[src/rtl/pipe_pkg.sv]
// Shared definitions for the MIPS pipeline stage registers and the hazard unit
// that drives their stall/flush controls.
package pipe_pkg;

  localparam logic [31:0] NOP_INSTR        = 32'h0000_0000;
  localparam logic [31:0] DEFAULT_RESET_PC = 32'h0000_3000;

  // Per-boundary control pair produced by the hazard unit.
  typedef struct packed {
    logic stall;
    logic flush;
  } stage_ctrl_t;

endpackage : pipe_pkg

[src/rtl/sat_counter.sv]
// Saturating up-counter with synchronous clear; used to count consecutive
// stall cycles on a pipeline boundary.
module sat_counter #(
  parameter int CNT_W = 8
) (
  input  logic             clk,
  input  logic             rst_n,
  input  logic             inc_i,
  input  logic             clr_i,
  output logic [CNT_W-1:0] cnt_o
);

  logic [CNT_W-1:0] cnt_q, cnt_d;

  // Clear wins over increment; the all-ones value is sticky until cleared.
  always_comb begin
    cnt_d = cnt_q;
    if (clr_i) begin
      cnt_d = '0;
    end else if (inc_i && (cnt_q != '1)) begin
      cnt_d = cnt_q + CNT_W'(1);
    end
  end

  always_ff @(posedge clk or negedge rst_n) begin
    if (!rst_n) begin
      cnt_q <= '0;
    end else begin
      cnt_q <= cnt_d;
    end
  end

  assign cnt_o = cnt_q;

endmodule : sat_counter

[src/rtl/pipe_stage_reg.sv]
// Inter-stage pipeline register (F/D, D/E, E/M, M/W) with stall hold,
// flush/bubble insertion and a saturating stall-cycle counter.
module pipe_stage_reg
  import pipe_pkg::*;
#(
  parameter int          DATA_W            = 32,
  parameter int          NUM_DATA          = 3,
  parameter int          FLAG_W            = 1,
  parameter logic [31:0] RESET_PC          = DEFAULT_RESET_PC,
  parameter bit          KEEP_PC_ON_BUBBLE = 1'b1,
  parameter int          CNT_W             = 8
) (
  input  logic                       clk,
  input  logic                       reset,
  input  logic                       stall,
  input  logic                       flush,
  input  logic                       in_valid,
  input  logic [31:0]                instr_in,
  input  logic [31:0]                pc_in,
  input  logic [NUM_DATA*DATA_W-1:0] data_in,
  input  logic [FLAG_W-1:0]          flag_in,
  output logic                       out_valid,
  output logic [31:0]                instr_out,
  output logic [31:0]                pc_out,
  output logic [NUM_DATA*DATA_W-1:0] data_out,
  output logic [FLAG_W-1:0]          flag_out,
  output logic [CNT_W-1:0]           hold_cnt
);

  localparam int LANES_W = NUM_DATA * DATA_W;

  stage_ctrl_t ctrl;
  logic        bubble;
  logic        load;
  logic        hold;

  logic               valid_q, valid_d;
  logic [31:0]        instr_q, instr_d;
  logic [31:0]        pc_q,    pc_d;
  logic [LANES_W-1:0] data_q,  data_d;
  logic [FLAG_W-1:0]  flag_q,  flag_d;

  assign ctrl = '{stall: stall, flush: flush};

  // Flush beats stall; an empty upstream slot on a load also becomes a bubble.
  assign bubble = ctrl.flush || (!ctrl.stall && !in_valid);
  assign hold   = ctrl.stall && !ctrl.flush;
  assign load   = !ctrl.flush && !ctrl.stall && in_valid;

  // NOTE: every always_comb output gets a default first so no latch is inferred.
  always_comb begin
    valid_d = valid_q;
    instr_d = instr_q;
    pc_d    = pc_q;
    data_d  = data_q;
    flag_d  = flag_q;
    if (bubble) begin
      valid_d = 1'b0;
      instr_d = NOP_INSTR;
      pc_d    = KEEP_PC_ON_BUBBLE ? pc_in : RESET_PC;
      data_d  = '0;
      flag_d  = '0;
    end else if (load) begin
      valid_d = 1'b1;
      instr_d = instr_in;
      pc_d    = pc_in;
      data_d  = data_in;
      flag_d  = flag_in;
    end
  end

  // NOTE: state flops use non-blocking assignments and reset asynchronously so
  // the stage clears immediately, even mid-stall or mid-flush.
  always_ff @(posedge clk or negedge reset) begin
    if (!reset) begin
      valid_q <= 1'b0;
      instr_q <= NOP_INSTR;
      pc_q    <= RESET_PC;
      data_q  <= '0;
      flag_q  <= '0;
    end else begin
      valid_q <= valid_d;
      instr_q <= instr_d;
      pc_q    <= pc_d;
      data_q  <= data_d;
      flag_q  <= flag_d;
    end
  end

  sat_counter #(
    .CNT_W (CNT_W)
  ) u_hold_cnt (
    .clk   (clk),
    .rst_n (reset),
    .inc_i (hold),
    .clr_i (!hold),
    .cnt_o (hold_cnt)
  );

  assign out_valid = valid_q;
  assign instr_out = instr_q;
  assign pc_out    = pc_q;
  assign data_out  = data_q;
  assign flag_out  = flag_q;

endmodule : pipe_stage_reg

[config.mk]
export PLATFORM = asap7
export DESIGN_NAME = pipe_stage_reg
export DESIGN_NICKNAME = d
export VERILOG_FILES = /design/src/rtl/pipe_pkg.sv /design/src/rtl/sat_counter.sv /design/src/rtl/pipe_stage_reg.sv
export SDC_FILE = /design/constraint.sdc
export NUM_CORES = 1
export LEC_CHECK = 0
export BUFFER_PORTS_ARGS = -buffer_cell BUFx2_ASAP7_75t_R
export CAP_MARGIN = 20
export CORE_MARGIN = 1.2
export CORE_UTILIZATION = 44
export CORNER = BC
export CTS_CLUSTER_DIAMETER = 40
export DETAILED_ROUTE_END_ITERATION = 10
export GPL_ROUTABILITY_DRIVEN = 0
export HOLD_SLACK_MARGIN = 12.0
export PLACE_DENSITY = 0.76
export SLEW_MARGIN = 10
export SYNTH_ARGS = -nofsm -noshare
export SYNTH_HDL_FRONTEND = slang
export SYNTH_SLANG_ARGS = --single-unit
[constraint.sdc]
# times in ps, capacitances in fF
create_clock -name clk -period 130 [get_ports clk]
set_input_delay 26 -clock clk [delete_from_list [all_inputs] [get_ports clk]]
set_output_delay 26 -clock clk [all_outputs]
set_load 3 [all_outputs]
[asap7_excerpts/config.mk]
# Excerpt of asap7/config.mk
# The design's config.mk overrides what is set with ?=.
export DONT_USE_CELLS          = *x1p*_ASAP7* *xp*_ASAP7*
export DONT_USE_CELLS          += SDF* ICG*
export IO_PLACER_H             ?= M4
export IO_PLACER_V             ?= M5
export PLACE_DENSITY ?= 0.60
export MIN_ROUTING_LAYER       ?= M2
export MIN_CLK_ROUTING_LAYER   ?= M4
export MAX_ROUTING_LAYER       ?= M7
[asap7_excerpts/tech.lef]
# Excerpt of asap7/lef/asap7_tech_1x_201209.lef
LAYER M1
  TYPE ROUTING ;
  DIRECTION VERTICAL ;
  PITCH 0.036 ;
  WIDTH 0.018 ;
END M1
LAYER M2
  TYPE ROUTING ;
  DIRECTION HORIZONTAL ;
  WIDTH 0.018 ;
  PITCH 0.045 0.036 ;
END M2
LAYER M3
  TYPE ROUTING ;
  DIRECTION VERTICAL ;
  PITCH 0.036 ;
  WIDTH 0.018 ;
END M3
LAYER M4
  TYPE ROUTING ;
  DIRECTION HORIZONTAL ;
  PITCH 0.048 ;
  WIDTH 0.024 ;
END M4
LAYER M5
  TYPE ROUTING ;
  DIRECTION VERTICAL ;
  PITCH 0.048 ;
  WIDTH 0.024 ;
END M5
LAYER M6
  TYPE ROUTING ;
  DIRECTION HORIZONTAL ;
  PITCH 0.064 ;
  WIDTH 0.032 ;
END M6
LAYER M7
  TYPE ROUTING ;
  DIRECTION VERTICAL ;
  PITCH 0.064 ;
  WIDTH 0.032 ;
  TYPE ROUTING ;
  DIRECTION VERTICAL ;
END M7
# Excerpt of asap7/lef/asap7sc7p5t_28_R_1x_220121a.lef
SITE asap7sc7p5t
  CLASS CORE ;
  SIZE 0.054 BY 0.270 ;
END asap7sc7p5t
[asap7_excerpts/setRC.tcl]
# Excerpt of asap7/setRC.tcl
# Resistance in kohm and capacitance in fF, per um of wire. Final timing uses extracted values instead.
set_layer_rc -layer M2 -resistance 4.62311E-02 -capacitance 1.84542E-01
set_layer_rc -layer M3 -resistance 3.63251E-02 -capacitance 1.53955E-01
set_layer_rc -layer M4 -resistance 2.03083E-02 -capacitance 1.89434E-01
set_layer_rc -layer M5 -resistance 1.93005E-02 -capacitance 1.71593E-01
set_layer_rc -layer M6 -resistance 1.18619E-02 -capacitance 1.76146E-01
set_layer_rc -layer M7 -resistance 1.25311E-02 -capacitance 1.47030E-01
set_wire_rc -signal -resistance 3.23151E-02 -capacitance 1.73323E-01
set_wire_rc -clock -resistance 5.13971E-02 -capacitance 1.44549E-01
[asap7_excerpts/cells.lib]
/* Parts of the Liberty data used for synthesis and timing (excerpt, values as in the source). It
   holds, for a selection of cell families, the type with the most total area after synthesis of the
   first run. Some cells of the worst setup path after synthesis of the first run are included.
   Delay tables are given for some arcs of that path, cut to the rows and columns near its slews and
   loads. All files have the units and conditions of the first. Everything else is left out. */
/* asap7/lib/NLDM/asap7sc7p5t_AO_RVT_FF_nldm_211120.lib.gz */
library (asap7sc7p5t_AO_RVT_FF_nldm_211120) {
  delay_model : table_lookup;
  capacitive_load_unit (1,ff);
  leakage_power_unit : "1pW";
  time_unit : "1ps";
  voltage_unit : "1V";
  input_threshold_pct_fall : 50;
  input_threshold_pct_rise : 50;
  nom_temperature : 0;
  nom_voltage : 0.77;
  output_threshold_pct_fall : 50;
  output_threshold_pct_rise : 50;
  slew_lower_threshold_pct_fall : 10;
  slew_lower_threshold_pct_rise : 10;
  slew_upper_threshold_pct_fall : 90;
  slew_upper_threshold_pct_rise : 90;
  operating_conditions (PVT_0P77V_0C) {
    process : 1;
    temperature : 0;
    voltage : 0.77;
  }
  cell (AO32x1_ASAP7_75t_R) {
    area : 0.11664;
    leakage_power () {
      value : 81.0493;
    }
    pin (Y) {
      direction : output;
      function : "(A1 * A2 * A3) + (B1 * B2)";
    }
    pin (A1) {
      direction : input;
      capacitance : 0.555933;
    }
    pin (A2) {
      direction : input;
      capacitance : 0.469737;
    }
    pin (A3) {
      direction : input;
      capacitance : 0.517448;
    }
    pin (B1) {
      direction : input;
      capacitance : 0.485909;
    }
    pin (B2) {
      direction : input;
      capacitance : 0.443089;
    }
  }
}
/* asap7/lib/NLDM/asap7sc7p5t_INVBUF_RVT_FF_nldm_220122.lib.gz */
library (asap7sc7p5t_INVBUF_RVT_FF_nldm_211120) {
  lu_table_template (delay_template_7x7_x1) {
    variable_1 : input_net_transition;
    variable_2 : total_output_net_capacitance;
  }
  cell (BUFx6f_ASAP7_75t_R) {
    area : 0.1458;
    pin (Y) {
      direction : output;
      function : "A";
      timing () {
        related_pin : "A";
        timing_sense : positive_unate;
        timing_type : combinational;
        cell_fall (delay_template_7x7_x1) {
          index_1 ("10, 20");
          index_2 ("5.76, 11.52, 23.04");
          values ( \
            "14.9841, 17.745, 22.5971", \
            "18.0847, 20.795, 25.6444" \
          );
        }
      }
    }
    pin (A) {
      direction : input;
      capacitance : 1.33316;
    }
  }
  cell (INVx1_ASAP7_75t_R) {
    area : 0.04374;
    leakage_power () {
      value : 32.6162;
    }
    pin (Y) {
      direction : output;
      function : "!A";
    }
    pin (A) {
      direction : input;
      capacitance : 0.683716;
    }
  }
}
/* asap7/lib/NLDM/asap7sc7p5t_OA_RVT_FF_nldm_211120.lib.gz */
library (asap7sc7p5t_OA_RVT_FF_nldm_211120) {
  lu_table_template (delay_template_7x7_x1) {
    variable_1 : input_net_transition;
    variable_2 : total_output_net_capacitance;
  }
  cell (OA211x2_ASAP7_75t_R) {
    area : 0.11664;
    pin (Y) {
      direction : output;
      function : "(A1 * B * C) + (A2 * B * C)";
      timing () {
        related_pin : "A2";
        timing_sense : positive_unate;
        timing_type : combinational;
        cell_fall (delay_template_7x7_x1) {
          index_1 ("5, 10");
          index_2 ("1.44, 2.88");
          values ( \
            "22.2619, 25.0591", \
            "23.5575, 26.3436" \
          );
        }
      }
    }
    pin (A1) {
      direction : input;
      capacitance : 0.541166;
    }
    pin (A2) {
      direction : input;
      capacitance : 0.570419;
    }
    pin (B) {
      direction : input;
      capacitance : 0.437017;
    }
    pin (C) {
      direction : input;
      capacitance : 0.447261;
    }
  }
}
/* asap7/lib/NLDM/asap7sc7p5t_SIMPLE_RVT_FF_nldm_211120.lib.gz */
library (asap7sc7p5t_SIMPLE_RVT_FF_nldm_250407) {
  lu_table_template (delay_template_7x7) {
    variable_1 : input_net_transition;
    variable_2 : total_output_net_capacitance;
  }
  cell (OR4x1_ASAP7_75t_R) {
    area : 0.10206;
    pin (Y) {
      direction : output;
      function : "(A) + (B) + (C) + (D)";
      timing () {
        related_pin : "A";
        timing_sense : positive_unate;
        timing_type : combinational;
        cell_fall (delay_template_7x7) {
          index_1 ("20, 40, 80");
          index_2 ("0.72, 1.44");
          values ( \
            "25.4538, 28.3186", \
            "30.3312, 33.297", \
            "37.6556, 40.5978" \
          );
        }
      }
    }
    pin (A) {
      direction : input;
      capacitance : 0.65693;
    }
    pin (B) {
      direction : input;
      capacitance : 0.613645;
    }
    pin (C) {
      direction : input;
      capacitance : 0.612334;
    }
    pin (D) {
      direction : input;
      capacitance : 0.630443;
    }
  }
}
/* asap7/lib/NLDM/asap7sc7p5t_SEQ_RVT_FF_nldm_220123.lib */
library (asap7sc7p5t_SEQ_RVT_FF_nldm_220123) {
  lu_table_template (delay_template_7x7) {
    variable_1 : input_net_transition;
    variable_2 : total_output_net_capacitance;
  }
  cell (DFFASRHQNx1_ASAP7_75t_R) {
    area : 0.37908;
    leakage_power () {
      value : 190.671;
    }
    pin (QN) {
      direction : output;
      function : "IQN";
      timing () {
        related_pin : "CLK";
        timing_sense : non_unate;
        timing_type : rising_edge;
        cell_fall (delay_template_7x7) {
          index_1 ("5, 10, 20");
          index_2 ("1.44, 2.88, 5.76, 11.52");
          values ( \
            "40.4407, 46.7566, 56.3899, 71.9257", \
            "41.9779, 48.2945, 57.9249, 73.4601", \
            "44.7739, 51.0991, 60.73, 76.2625" \
          );
        }
      }
    }
    pin (CLK) {
      direction : input;
      capacitance : 0.503152;
    }
    pin (D) {
      direction : input;
      capacitance : 0.623429;
    }
    pin (RESETN) {
      direction : input;
      capacitance : 0.802909;
    }
    pin (SETN) {
      direction : input;
      capacitance : 1.16446;
    }
    ff (IQN,IQNN) {
      clear : "!SETN";
      clocked_on : "CLK";
      next_state : "!D";
      preset : "!RESETN";
    }
  }
}
### Use of the excerpt's cells after synthesis of the first run

Cells by type
* DFFASRHQNx1: count 170, total area 64.444 um^2
* AO32x1: count 129, total area 15.047 um^2
* INVx1: count 171, total area 7.480 um^2
* BUFx6f: count 13, total area 1.895 um^2
* OA211x2: count 4, total area 0.467 um^2
* OR4x1: count 3, total area 0.306 um^2
* types not in the excerpt (18): count 130, total area 10.950 um^2
* total: count 620, total area 100.587 um^2

### Slew, load and delay along the worst setup path after synthesis of the first run

No wires, ideal clock.

* kind: register to register
* launch clock arrival: 0.0 ps

Arc by arc
* DFFASRHQNx1: arc CLK -> QN, edge in and out rise -> fall, slew at the input 0.0 ps, load capacitance 4.23 fF, cell delay 49.7 ps, arrival at the output 49.7 ps
* OR4x1: arc A -> Y, edge in and out fall -> fall, slew at the input 33.2 ps, load capacitance 1.33 fF, cell delay 31.2 ps, arrival at the output 80.9 ps
* BUFx6f: arc A -> Y, edge in and out fall -> fall, slew at the input 13.5 ps, load capacitance 6.25 fF, cell delay 16.3 ps, arrival at the output 97.2 ps
* AO21x2: arc B -> Y, edge in and out fall -> fall, slew at the input 8.8 ps, load capacitance 1.74 fF, cell delay 19.6 ps, arrival at the output 116.8 ps
* OA211x2: arc A2 -> Y, edge in and out fall -> fall, slew at the input 8.9 ps, load capacitance 0.62 fF, cell delay 21.7 ps, arrival at the output 138.5 ps

* arrival time: 138.5 ps
* required time: 124.1 ps
* path slack: -14.4 ps

==> flow_metrics.env, run 1 <==
export IMPL_outcome="complete, but fails checks"
export IMPL_violations="negative setup slack"
export IMPL_drt_total_wl_um=4840
export IMPL_grt_use_total_pct=13.5
export IMPL_cts_buffer_depth=2
export IMPL_htreeDepth=4
export IMPL_cp_arrival_ps=149
export IMPL_num_rows=55
export IMPL_switchingPower_uw=1490
export IMPL_m4_usage_pct=7.99
export IMPL_m2_usage_pct=26.4
export IMPL_clk_latency_ps=63
export IMPL_rsz0062_at_grt="yes"
export IMPL_cts_buffers=17
export IMPL_m2_length_um=1180
export IMPL_hp_start="data_in[37]"
export IMPL_path_class="flop to primary output"
export IMPL_cap_viol_max_count=0
export IMPL_grt_pass1_wl_um=5200
export IMPL_setup_viol=180
export IMPL_reg2reg_depth=4
export IMPL_cts_tree="built"
export IMPL_slew_limit_headroom_pct=77.1
export IMPL_antenna_cells=0
export IMPL_route_m4_wl_um=911
export IMPL_clockRootBuffer="BUFx4"
export IMPL_drc_errors=0
export IMPL_r2r_end="u_hold_cnt.cnt_o[5]$_DFFE_PN0P_"
export IMPL_tns_ps=-5104
export IMPL_dr_pass1_iters=5
export IMPL_hold_path_depth=5
export IMPL_wl_m3_um=2450
export IMPL_hp_class="input port to flop"
export IMPL_max_freq_mhz=5710
export IMPL_hold_violations=0
export IMPL_clk_pin_slew_worst_paths_ps=18
export IMPL_fin_skew_ps=3.90
export IMPL_hpwl_um=2120
export IMPL_area_delta_synth_final_pct=91.9
export IMPL_finalMaxSlewViolations=0
export IMPL_seq_area_frac_synth_pct=64.1
export IMPL_dieArea_um2=307
export IMPL_synth_area_um2=101
export IMPL_busiest_layer="M3"
export IMPL_synth_cell_types=24
export IMPL_tightest_slew_ps=73.2
export IMPL_holdWs_ps=8.67
export IMPL_p_leak_uw=0.102
export IMPL_rrSetupSlack_ps=-24
export IMPL_stdcell_count=1910
export IMPL_max_vdd_ir_drop_mv=10.4
export IMPL_seq_power_share_pct=32.1
export IMPL_drive_above_1_share_pct=60.4
export IMPL_synth_top_area_share_pct=64.1
export IMPL_grt_pass1_vias=9632
export IMPL_pwr_share_comb_pct=27.9
export IMPL_r2r_start="u_hold_cnt.cnt_o[0]$_DFFE_PN0P_"
export IMPL_synth_top_area_cell="DFFASRHQNx1"
export IMPL_port_buffers=335
export IMPL_vias=12882
export IMPL_min_period_over_period_pct=135
export IMPL_critPathLaunchType="flop"
export IMPL_p_per_area_nw_per_um2=22600
export IMPL_synth_cells=620
export IMPL_worstHoldEndpoint="data_out[37]$_DFFE_PN0P_"
export IMPL_ant_nets=0
export IMPL_synth_area_leaders="DFFASRHQNx1 64%, AO32x1 15%, INVx1 7.4%, AND3x1 2.9%, AO21x1 2.9%"
export IMPL_grt_max_degree=44
export IMPL_cts_sinks=170
export IMPL_die_y_um=17.5
export IMPL_avgSynthCellArea_um2=0.162
export IMPL_power_internal_uw=2880
export IMPL_pre_cts_ws_ps=-13.9
export IMPL_pin_count=336
export IMPL_core_um2=224
export IMPL_fillCellCount=616
export IMPL_nets=1953
export IMPL_finalPower_uw=4360
export IMPL_cp_max_fo=3
export IMPL_wl_per_cell_um=2.53
export IMPL_ys_ff_latch=170
export IMPL_drt_initial_drc_count=491
export IMPL_routed_via_density=6.74
export IMPL_ys_warn_count=1
export IMPL_die_w_um=17.5
export IMPL_dp_cells=1220
export IMPL_finalCriticalPeriod_ps=175
export IMPL_swShare_pct=34.1
export IMPL_grtUsagem3_pct=28.0
export IMPL_power_share_clock_pct=40.0
export IMPL_initial_core_util_pct=45.0
export IMPL_final_setup_worst_slack_ps=-45.2
export IMPL_cp_end_kind="primary output"
export IMPL_grt_overflow_total=0
export IMPL_crit_required_ps=104
layout by cell type, fill, tap and decap left out, types with 2 or more instances in the layout:
cell            n
BUFx2         743
BUFx3         267
DFFASRHQNx1   170
TIEHIx1       170
INVx1         163
AO32x1        129
AND3x1         33
AO21x1         33
BUFx6f         25
BUFx10         16
INVx2           8
NAND2x1         5
INVx5           5
OA211x2         4
INVx3           3
NOR2x1          3
INVx4           3
AND3x2          2
OR4x1           2
OR2x2           2
OAI21x1         2
CKINVDCx6p67    2
synthesized netlist by cell type (all sizes together):
master,count
AND3,35
OA211,4
OA21,1
NOR2,3
AOI21,1
OR2,2
INV,172
OAI21,2
DFFASRHQN,170
BUF,55
OR3,2
OR4,3
AO32,129
NAND2,5
TIEHI,1
AO21,34
AND2,1
state kept, by name, summed over array words and instances, names as in the netlist:
name and cells:
instr_out 32, out_valid 1, pc_out 32, u_hold_cnt.cnt_o 8, flag_out 1, data_out 96
worst max-delay path, cell delays in order, from the launching register on:
cell and delay, ps:
DFFASRHQNx1 48, BUFx3 19, INVx2 6, BUFx6f 12
area by class of cell:
| type | instances | area (µm²) | share of cell area (%) |
|---|---|---|---|
| Clock buffer | 19 | 3.67 | 1.90 |
| Clock inverter | 13 | 1.94 | 1.00 |
| Inverter | 172 | 7.67 | 3.97 |
| Multi-Input combinational cell | 222 | 23.5 | 12.2 |
| Sequential cell | 170 | 64.4 | 33.4 |
| Tap cell | 110 | 3.21 | 1.66 |
| Tie cell | 170 | 7.44 | 3.85 |
| Timing Repair Buffer | 1034 | 81.1 | 42.0 |
cells by family (layout without fill, tap and decap cells):
family          Yosys count  count (layout)  synth area share (%)
compound gates          171             171                  18.8
buf+inv                 227            1238                  12.5
flops                   170             170                  64.1
other cells               1             170                0.0435
simple gates             51              51                  4.55
metal layers:
layer / vias to the layer above / share of wire, %
M3: 1888 / 51
M5: 4 / 6.1
M6: 0 / 0.021
M7: - / 0
M1: 4283 / -
M2: 6396 / 24
M4: 311 / 19
how the worst max path moves through the flow:
| stage | endpoint | startpoint | slack [ps] | cells past startpoint |
|---|---|---|---|---|
| 6_report | hold_cnt[4] | u_hold_cnt.cnt_o[4]$_DFFE_PN0P_ | -45 | 3 |
| 5_1_grt | hold_cnt[4] | u_hold_cnt.cnt_o[4]$_DFFE_PN0P_ | -51 | 3 |
| 4_1_cts | hold_cnt[4] | u_hold_cnt.cnt_o[4]$_DFFE_PN0P_ | -43 | 3 |
| 3_5_place_dp | data_out[69]$_DFFE_PN0P_ | flush | -14 | 5 |
| 3_3_place_gp | instr_out[9]$_DFFE_PN0P_ | flush | -14 | 5 |
| 2_1_floorplan | u_hold_cnt.cnt_o[4]$_DFFE_PN0P_ | u_hold_cnt.cnt_o[0]$_DFFE_PN0P_ | -14 | 4 |
power groups by stage:
stage	clock network, µW	registers, µW	logic [µW]
floorplan	0	1420	376
global placement	0	1420	667
detailed placement	0	1420	671
CTS	1710	1390	895
global route	1780	1400	1250
finish	1740	1400	1220
metrics by stage:
| step | area [µm²] | utilization, % |
|---|---|---|
| after floorplan | 108 | - |
| final | 193 | 86.3 |
| after CTS | 166 | 74.0 |
| after global placement | 135 | 60.4 |
| after global routing | 193 | 86.3 |
| after detailed placement | 135 | 60.4 |
repair_timing:
| item | in CTS | in global routing |
|---|---|---|
| hold buffers | 259 | 319 |
| gates resized for setup | 189 | 3 |
| cloned | 0 | 0 |
| hold endpoints to repair | 331 | 157 |
| pin swaps | 1 | 6 |
| setup buffers | 33 | 49 |
| endpoints found under the setup margin | 178 | 178 |
No activity file was read; power rests on OpenSTA's default activity.
==> inputs of run 2 (changes only) <==
--- a/config.mk
+++ b/config.mk
@@ -8,4 +8,5 @@
 export BUFFER_PORTS_ARGS = -buffer_cell BUFx2_ASAP7_75t_R
 export CAP_MARGIN = 20
+export CORE_ASPECT_RATIO = 0.5
 export CORE_MARGIN = 1.2
 export CORE_UTILIZATION = 44
==> constraint.sdc (replaced) <==
# times in ps, capacitances in fF
create_clock -name clk -period 130 [get_ports clk]
set_input_delay 26 -clock clk [delete_from_list [all_inputs] [get_ports clk]]
set_output_delay 26 -clock clk [all_outputs]
set_load 2 [all_outputs]
==> flow_metrics.env, run 2 (same netlist as run 1, synthesis figures left out) <==
export IMPL_layout_common_cells="662 x BUFx2, 273 x BUFx3, 170 x DFFASRHQNx1, 170 x TIEHIx1, 163 x INVx1"
export IMPL_grt_max_degree=56
export IMPL_hold_violations=0
export IMPL_initial_core_util_pct=44.8
export IMPL_fin_skew_ps=3.34
export IMPL_hold_path_depth=5
export IMPL_clockRootBuffer="BUFx8"
export IMPL_vias=11967
export IMPL_antenna_cells=0
export IMPL_tightest_slew_ps=62.7
export IMPL_hp_class="input port to flop"
export IMPL_wl_m3_um=2210
export IMPL_slowest_delay_ps=45
export IMPL_core_um2=225
export IMPL_finalCriticalPeriod_ps=167
export IMPL_clk_pin_slew_worst_paths_ps=10
export IMPL_area_delta_synth_final_pct=86.6
export IMPL_dieArea_um2=311
export IMPL_route_m4_wl_um=500
export IMPL_nets=1872
export IMPL_pwr_share_comb_pct=23.1
export IMPL_finalMaxSlewViolations=0
export IMPL_grt_use_total_pct=12.4
export IMPL_pin_count=336
export IMPL_cts_buffers=17
export IMPL_max_freq_mhz=5970
export IMPL_final_setup_worst_slack_ps=-37.4
export IMPL_final_common_cell="BUFx2"
export IMPL_ant_nets=0
export IMPL_swShare_pct=28.0
export IMPL_path_buf_inv=3
export IMPL_hpwl_um=2040
export IMPL_setup_viol=180
export IMPL_grt_pass1_wl_um=4930
export IMPL_power_share_clock_pct=47.5
export IMPL_worstPathCellList="BUFx3 > INVx2 > BUFx3"
export IMPL_largest_reg_flops=96
export IMPL_outcome="complete, but fails checks"
export IMPL_crit_required_ps=104
export IMPL_drt_initial_drc_count=455
export IMPL_fillCellCount=701
export IMPL_cts_buffer_depth=2
export IMPL_max_vdd_ir_drop_mv=17.0
export IMPL_min_period_over_period_pct=129
export IMPL_cap_viol_max_count=0
export IMPL_seq_power_share_pct=29.4
export IMPL_routed_via_density=6.68
export IMPL_num_rows=39
export IMPL_cp_end_kind="primary output"
export IMPL_cp_top_family="flip-flops"
export IMPL_cp_arrival_ps=141
export IMPL_p_per_area_nw_per_um2=25400
export IMPL_cp_common_cell="BUFx3"
export IMPL_switchingPower_uw=1340
export IMPL_die_w_um=23.8
export IMPL_placed_area_um2=134
export IMPL_cts_tree="built"
export IMPL_cp_max_fo=2
export IMPL_finalPower_uw=4770
export IMPL_cts_sinks=170
export IMPL_hp_start="data_in[42]"
export IMPL_grt_pass1_vias=9758
export IMPL_clk_latency_ps=59
export IMPL_path_class="flop to primary output"
export IMPL_r2r_start="u_hold_cnt.cnt_o[2]$_DFFE_PN0P_"
export IMPL_grt_overflow_total=0
export IMPL_rsz0062_at_grt="yes"
export IMPL_reg2reg_depth=5
export IMPL_rrSetupSlack_ps=-20
export IMPL_dr_pass1_iters=4
export IMPL_drive_above_1_share_pct=58.6
export IMPL_p_leak_uw=0.101
export IMPL_r2r_end="u_hold_cnt.cnt_o[3]$_DFFE_PN0P_"
export IMPL_fin_area_um2=188
export IMPL_critPathLaunchType="flop"
export IMPL_drc_errors=0
export IMPL_worstHoldEndpoint="data_out[42]$_DFFE_PN0P_"
export IMPL_slew_limit_headroom_pct=80.4
export IMPL_drt_total_wl_um=4050
export IMPL_worst_path_max_delay_cell="DFFASRHQNx1"
export IMPL_wl_per_cell_um=2.26
export IMPL_violations="negative setup slack"
export IMPL_htreeDepth=4
export IMPL_power_internal_uw=3440
export IMPL_crit_path_start="u_hold_cnt.cnt_o[3]$_DFFE_PN0P_"
export IMPL_holdWs_ps=14.0
export IMPL_die_y_um=13.1
export IMPL_m2_length_um=998
export IMPL_port_buffers=335
[run 2: power by group through the flow]
stage	Combinational, µW	Sequential [µW]	Clock [µW]
4_1_cts	867	1400	2250
3_3_place_gp	627	1420	0
6_report	1100	1400	2270
5_1_grt	1140	1410	2320
2_1_floorplan	342	1420	0
3_5_place_dp	632	1420	0
[run 2: repair_timing]
item / 4_1_cts / 5_1_grt
setup endpoints to repair: 178 / 178
cloned: 0 / 0
setup buffers: 43 / 45
resized for setup: 185 / 11
endpoints found under the hold margin: 331 / 87
hold buffers: 253 / 243
pin swaps: 13 / 6
[run 2: per-stage QoR]
| stage | cells | worst slack [ps] | util [%] | setup TNS (ps) |
|---|---|---|---|---|
| 2_1_floorplan | 789 | -14.3 | - | -86.6 |
| 3_3_place_gp | 1183 | -11.0 | 59.6 | -1281 |
| 3_5_place_dp | 1183 | -13.5 | 59.6 | -1338 |
| 4_1_cts | 1506 | -35.9 | 73.8 | -3568 |
| 5_1_grt | 1792 | -41.6 | 83.6 | -4533 |
| 6_report | 1792 | -37.4 | 83.6 | -3722 |
[run 2: final cells by class]
class	instances	area (µm²)	share of cell area, %
clock buffers	26	6.71	3.57
clock inverters	1	0.0729	0.0388
inverters	172	7.67	4.09
multi-input cells	222	23.8	12.7
flip-flops and latches	170	64.4	34.3
well taps	78	2.27	1.21
tie cells	170	7.44	3.96
repair buffers	953	75.3	40.1
[run 2: tightest hold or removal path, stage by stage]
cell and delay (ps):
BUFx2 11, BUFx2 12, BUFx2 12, AO32x1 12, BUFx2 13
[run 2: worst max path at each step]
stage                                 endpoint  slack [ps]  cells past startpoint
6_report                           hold_cnt[3]         -37                      3
5_1_grt                            hold_cnt[3]         -42                      3
4_1_cts                            hold_cnt[7]         -36                      3
3_5_place_dp   u_hold_cnt.cnt_o[1]$_DFFE_PN0P_         -13                      3
3_3_place_gp          data_out[55]$_DFFE_PN0P_         -11                      5
2_1_floorplan  u_hold_cnt.cnt_o[4]$_DFFE_PN0P_         -14                      4
[run 2: per-layer routing]
metal	global-route usage (%)	part of all wire (%)
M2	23.6	25
M3	27.6	54
M4	3.72	12
M5	6.04	8.5
M6	0	0
M7	0	0
==> inputs of run 3 (changes only) <==
- PLACE_DENSITY: 0.76 -> 0.73
- clock period: 130 -> 215 ps (I/O delays scaled with it)
==> flow_metrics.env, run 3 (same netlist as run 1, synthesis figures left out) <==
export IMPL_hp_class="input port to flop"
export IMPL_postCtsSetupBuffers=0
export IMPL_area_delta_synth_final_pct=61.9
export IMPL_wl_per_cell_um=2.08
export IMPL_max_vdd_ir_drop_mv=9.41
export IMPL_nets=1595
export IMPL_cts_sinks=170
export IMPL_grt_max_degree=164
export IMPL_slew_limit_headroom_pct=43.0
export IMPL_path_buf_inv=2
export IMPL_worst_path_max_delay_cell="DFFASRHQNx1"
export IMPL_worstPathCellList="INVx1 > BUFx2"
export IMPL_antenna_cells=0
export IMPL_routed_via_density=6.60
export IMPL_core_um2=225
export IMPL_tightest_slew_ps=182
export IMPL_cts_buffers=17
export IMPL_cp_top_family="flip-flops"
export IMPL_num_rows=39
export IMPL_largest_reg_flops=96
export IMPL_slowest_delay_ps=59
export IMPL_cap_viol_max_count=0
export IMPL_fin_area_um2=163
export IMPL_pin_count=336
export IMPL_finalPower_uw=2740
export IMPL_setup_viol=0
export IMPL_ctsHoldBuffers=240
export IMPL_drive_above_1_share_pct=49.9
export IMPL_vias=10021
export IMPL_path_class="flop to primary output"
export IMPL_holdWs_ps=17.6
export IMPL_cp_max_fo=7
export IMPL_initial_core_util_pct=44.8
export IMPL_max_freq_mhz=5250
export IMPL_hold_violations=0
export IMPL_crit_required_ps=172
export IMPL_hpwl_um=1950
export IMPL_p_leak_uw=0.0755
export IMPL_grt_pass1_wl_um=4600
export IMPL_port_buffers=335
export IMPL_clk_pin_slew_worst_paths_ps=12
export IMPL_outcome="finished clean"
export IMPL_dieArea_um2=311
export IMPL_grt_use_total_pct=11.6
export IMPL_grt_pass1_vias=9153
export IMPL_dr_pass1_iters=4
export IMPL_fin_skew_ps=5.96
export IMPL_cts_resized=0
export IMPL_clockRootBuffer="BUFx8"
export IMPL_pre_cts_ws_ps=26.7
export IMPL_htreeDepth=4
export IMPL_clk_latency_ps=59
export IMPL_ant_nets=0
export IMPL_drt_total_wl_um=3150
export IMPL_finalCriticalPeriod_ps=190
export IMPL_tns_ps=0
export IMPL_routed_top_layer="M5"
export IMPL_finalMaxSlewViolations=0
export IMPL_die_w_um=23.8
export IMPL_final_common_cell="BUFx2"
export IMPL_cp_arrival_ps=147
export IMPL_critPathLaunchType="flop"
export IMPL_placed_area_um2=132
export IMPL_wl_m3_um=1690
export IMPL_cts_buffer_depth=2
export IMPL_min_period_over_period_pct=88.6
export IMPL_rsz0062_at_grt="no"
export IMPL_layout_common_cells="666 x BUFx2, 171 x INVx1, 170 x DFFASRHQNx1, 170 x TIEHIx1, 129 x AO32x1"
export IMPL_drt_initial_drc_count=427
export IMPL_m2_length_um=881
export IMPL_p_per_area_nw_per_um2=16800
export IMPL_fillCellCount=931
export IMPL_drc_errors=0
export IMPL_final_setup_worst_slack_ps=24.6
export IMPL_cts_tree="built"
export IMPL_route_m4_wl_um=345
export IMPL_die_y_um=13.1
export IMPL_cp_end_kind="primary output"
export IMPL_grt_overflow_total=0
## run 3: cell types whose count changed in the layout (fill, tap and decap cells not counted), moves of 2 or more
| cell | before | now |
|---|---|---|
| BUFx2 | 662 | 666 |
| BUFx8 | 2 | 6 |
| BUFx3 | 273 | 9 |
| INVx2 | 8 | 1 |
| BUFx6f | 21 | 5 |
| BUFx12 | 4 | 2 |
| INVx1 | 163 | 171 |
| INVx3 | 2 | 0 |
## run 3: path summary, 6_finish.rpt
check / startpoint / endpoint / slack, ps / cells after the start
max: u_hold_cnt.cnt_o[4]$_DFFE_PN0P_ / hold_cnt[4] / 25 / 2
min: instr_in[20] / instr_out[20]$_DFFE_PN0P_ / 18 / 4
max reg2reg: u_hold_cnt.cnt_o[0]$_DFFE_PN0P_ / u_hold_cnt.cnt_o[5]$_DFFE_PN0P_ / 58 / 3
min reg2reg: u_hold_cnt.cnt_o[7]$_DFFE_PN0P_ / u_hold_cnt.cnt_o[7]$_DFFE_PN0P_ / 47 / 1
max in group asynchronous: reset / data_out[6]$_DFFE_PN0P_ / 109 / 5
min in group asynchronous: reset / pc_out[13]$_DFFE_PN1P_ / 23 / 4
## run 3: worst min-delay path, delay by kind of cell
| family | cells | cell delay (ps) |
|---|---|---|
| AO/OA/AOI/OAI | 1 | 13 |
| buffers and inverters | 3 | 34 |
## run 3: cell type report
cell class / instances / area [µm²] / area share [%]
timing repair buffer: 676 / 50.5 / 31.0
tie: 170 / 7.44 / 4.57
multi-input combinational: 222 / 23.5 / 14.5
tap: 78 / 2.27 / 1.40
clock buffer: 30 / 7.09 / 4.35
sequential: 170 / 64.4 / 39.6
inverter: 172 / 7.54 / 4.63
## run 3: routing by layer
metal	global-route usage (%)	up-vias
M2	22.4	5157
M3	25.5	1011
M6	0	0
M5	5.74	0
M4	3.53	288
M7	0	-
M1	-	3565
## run 3: power breakdown
group / internal, µW / switching (µW) / total (µW)
clock: 909 / 473 / 1380
sequential: 829 / 18.1 / 848
combinational: 260 / 253 / 514
total: 2000 / 744 / 2740
## run 3: stage by stage
stage                     utilization [%]  instances
final                                72.5       1518
after CTS                            69.7       1432
after global routing                 72.5       1518
after floorplan                         -        789
after detailed placement             58.8       1162
after global placement               58.8       1162
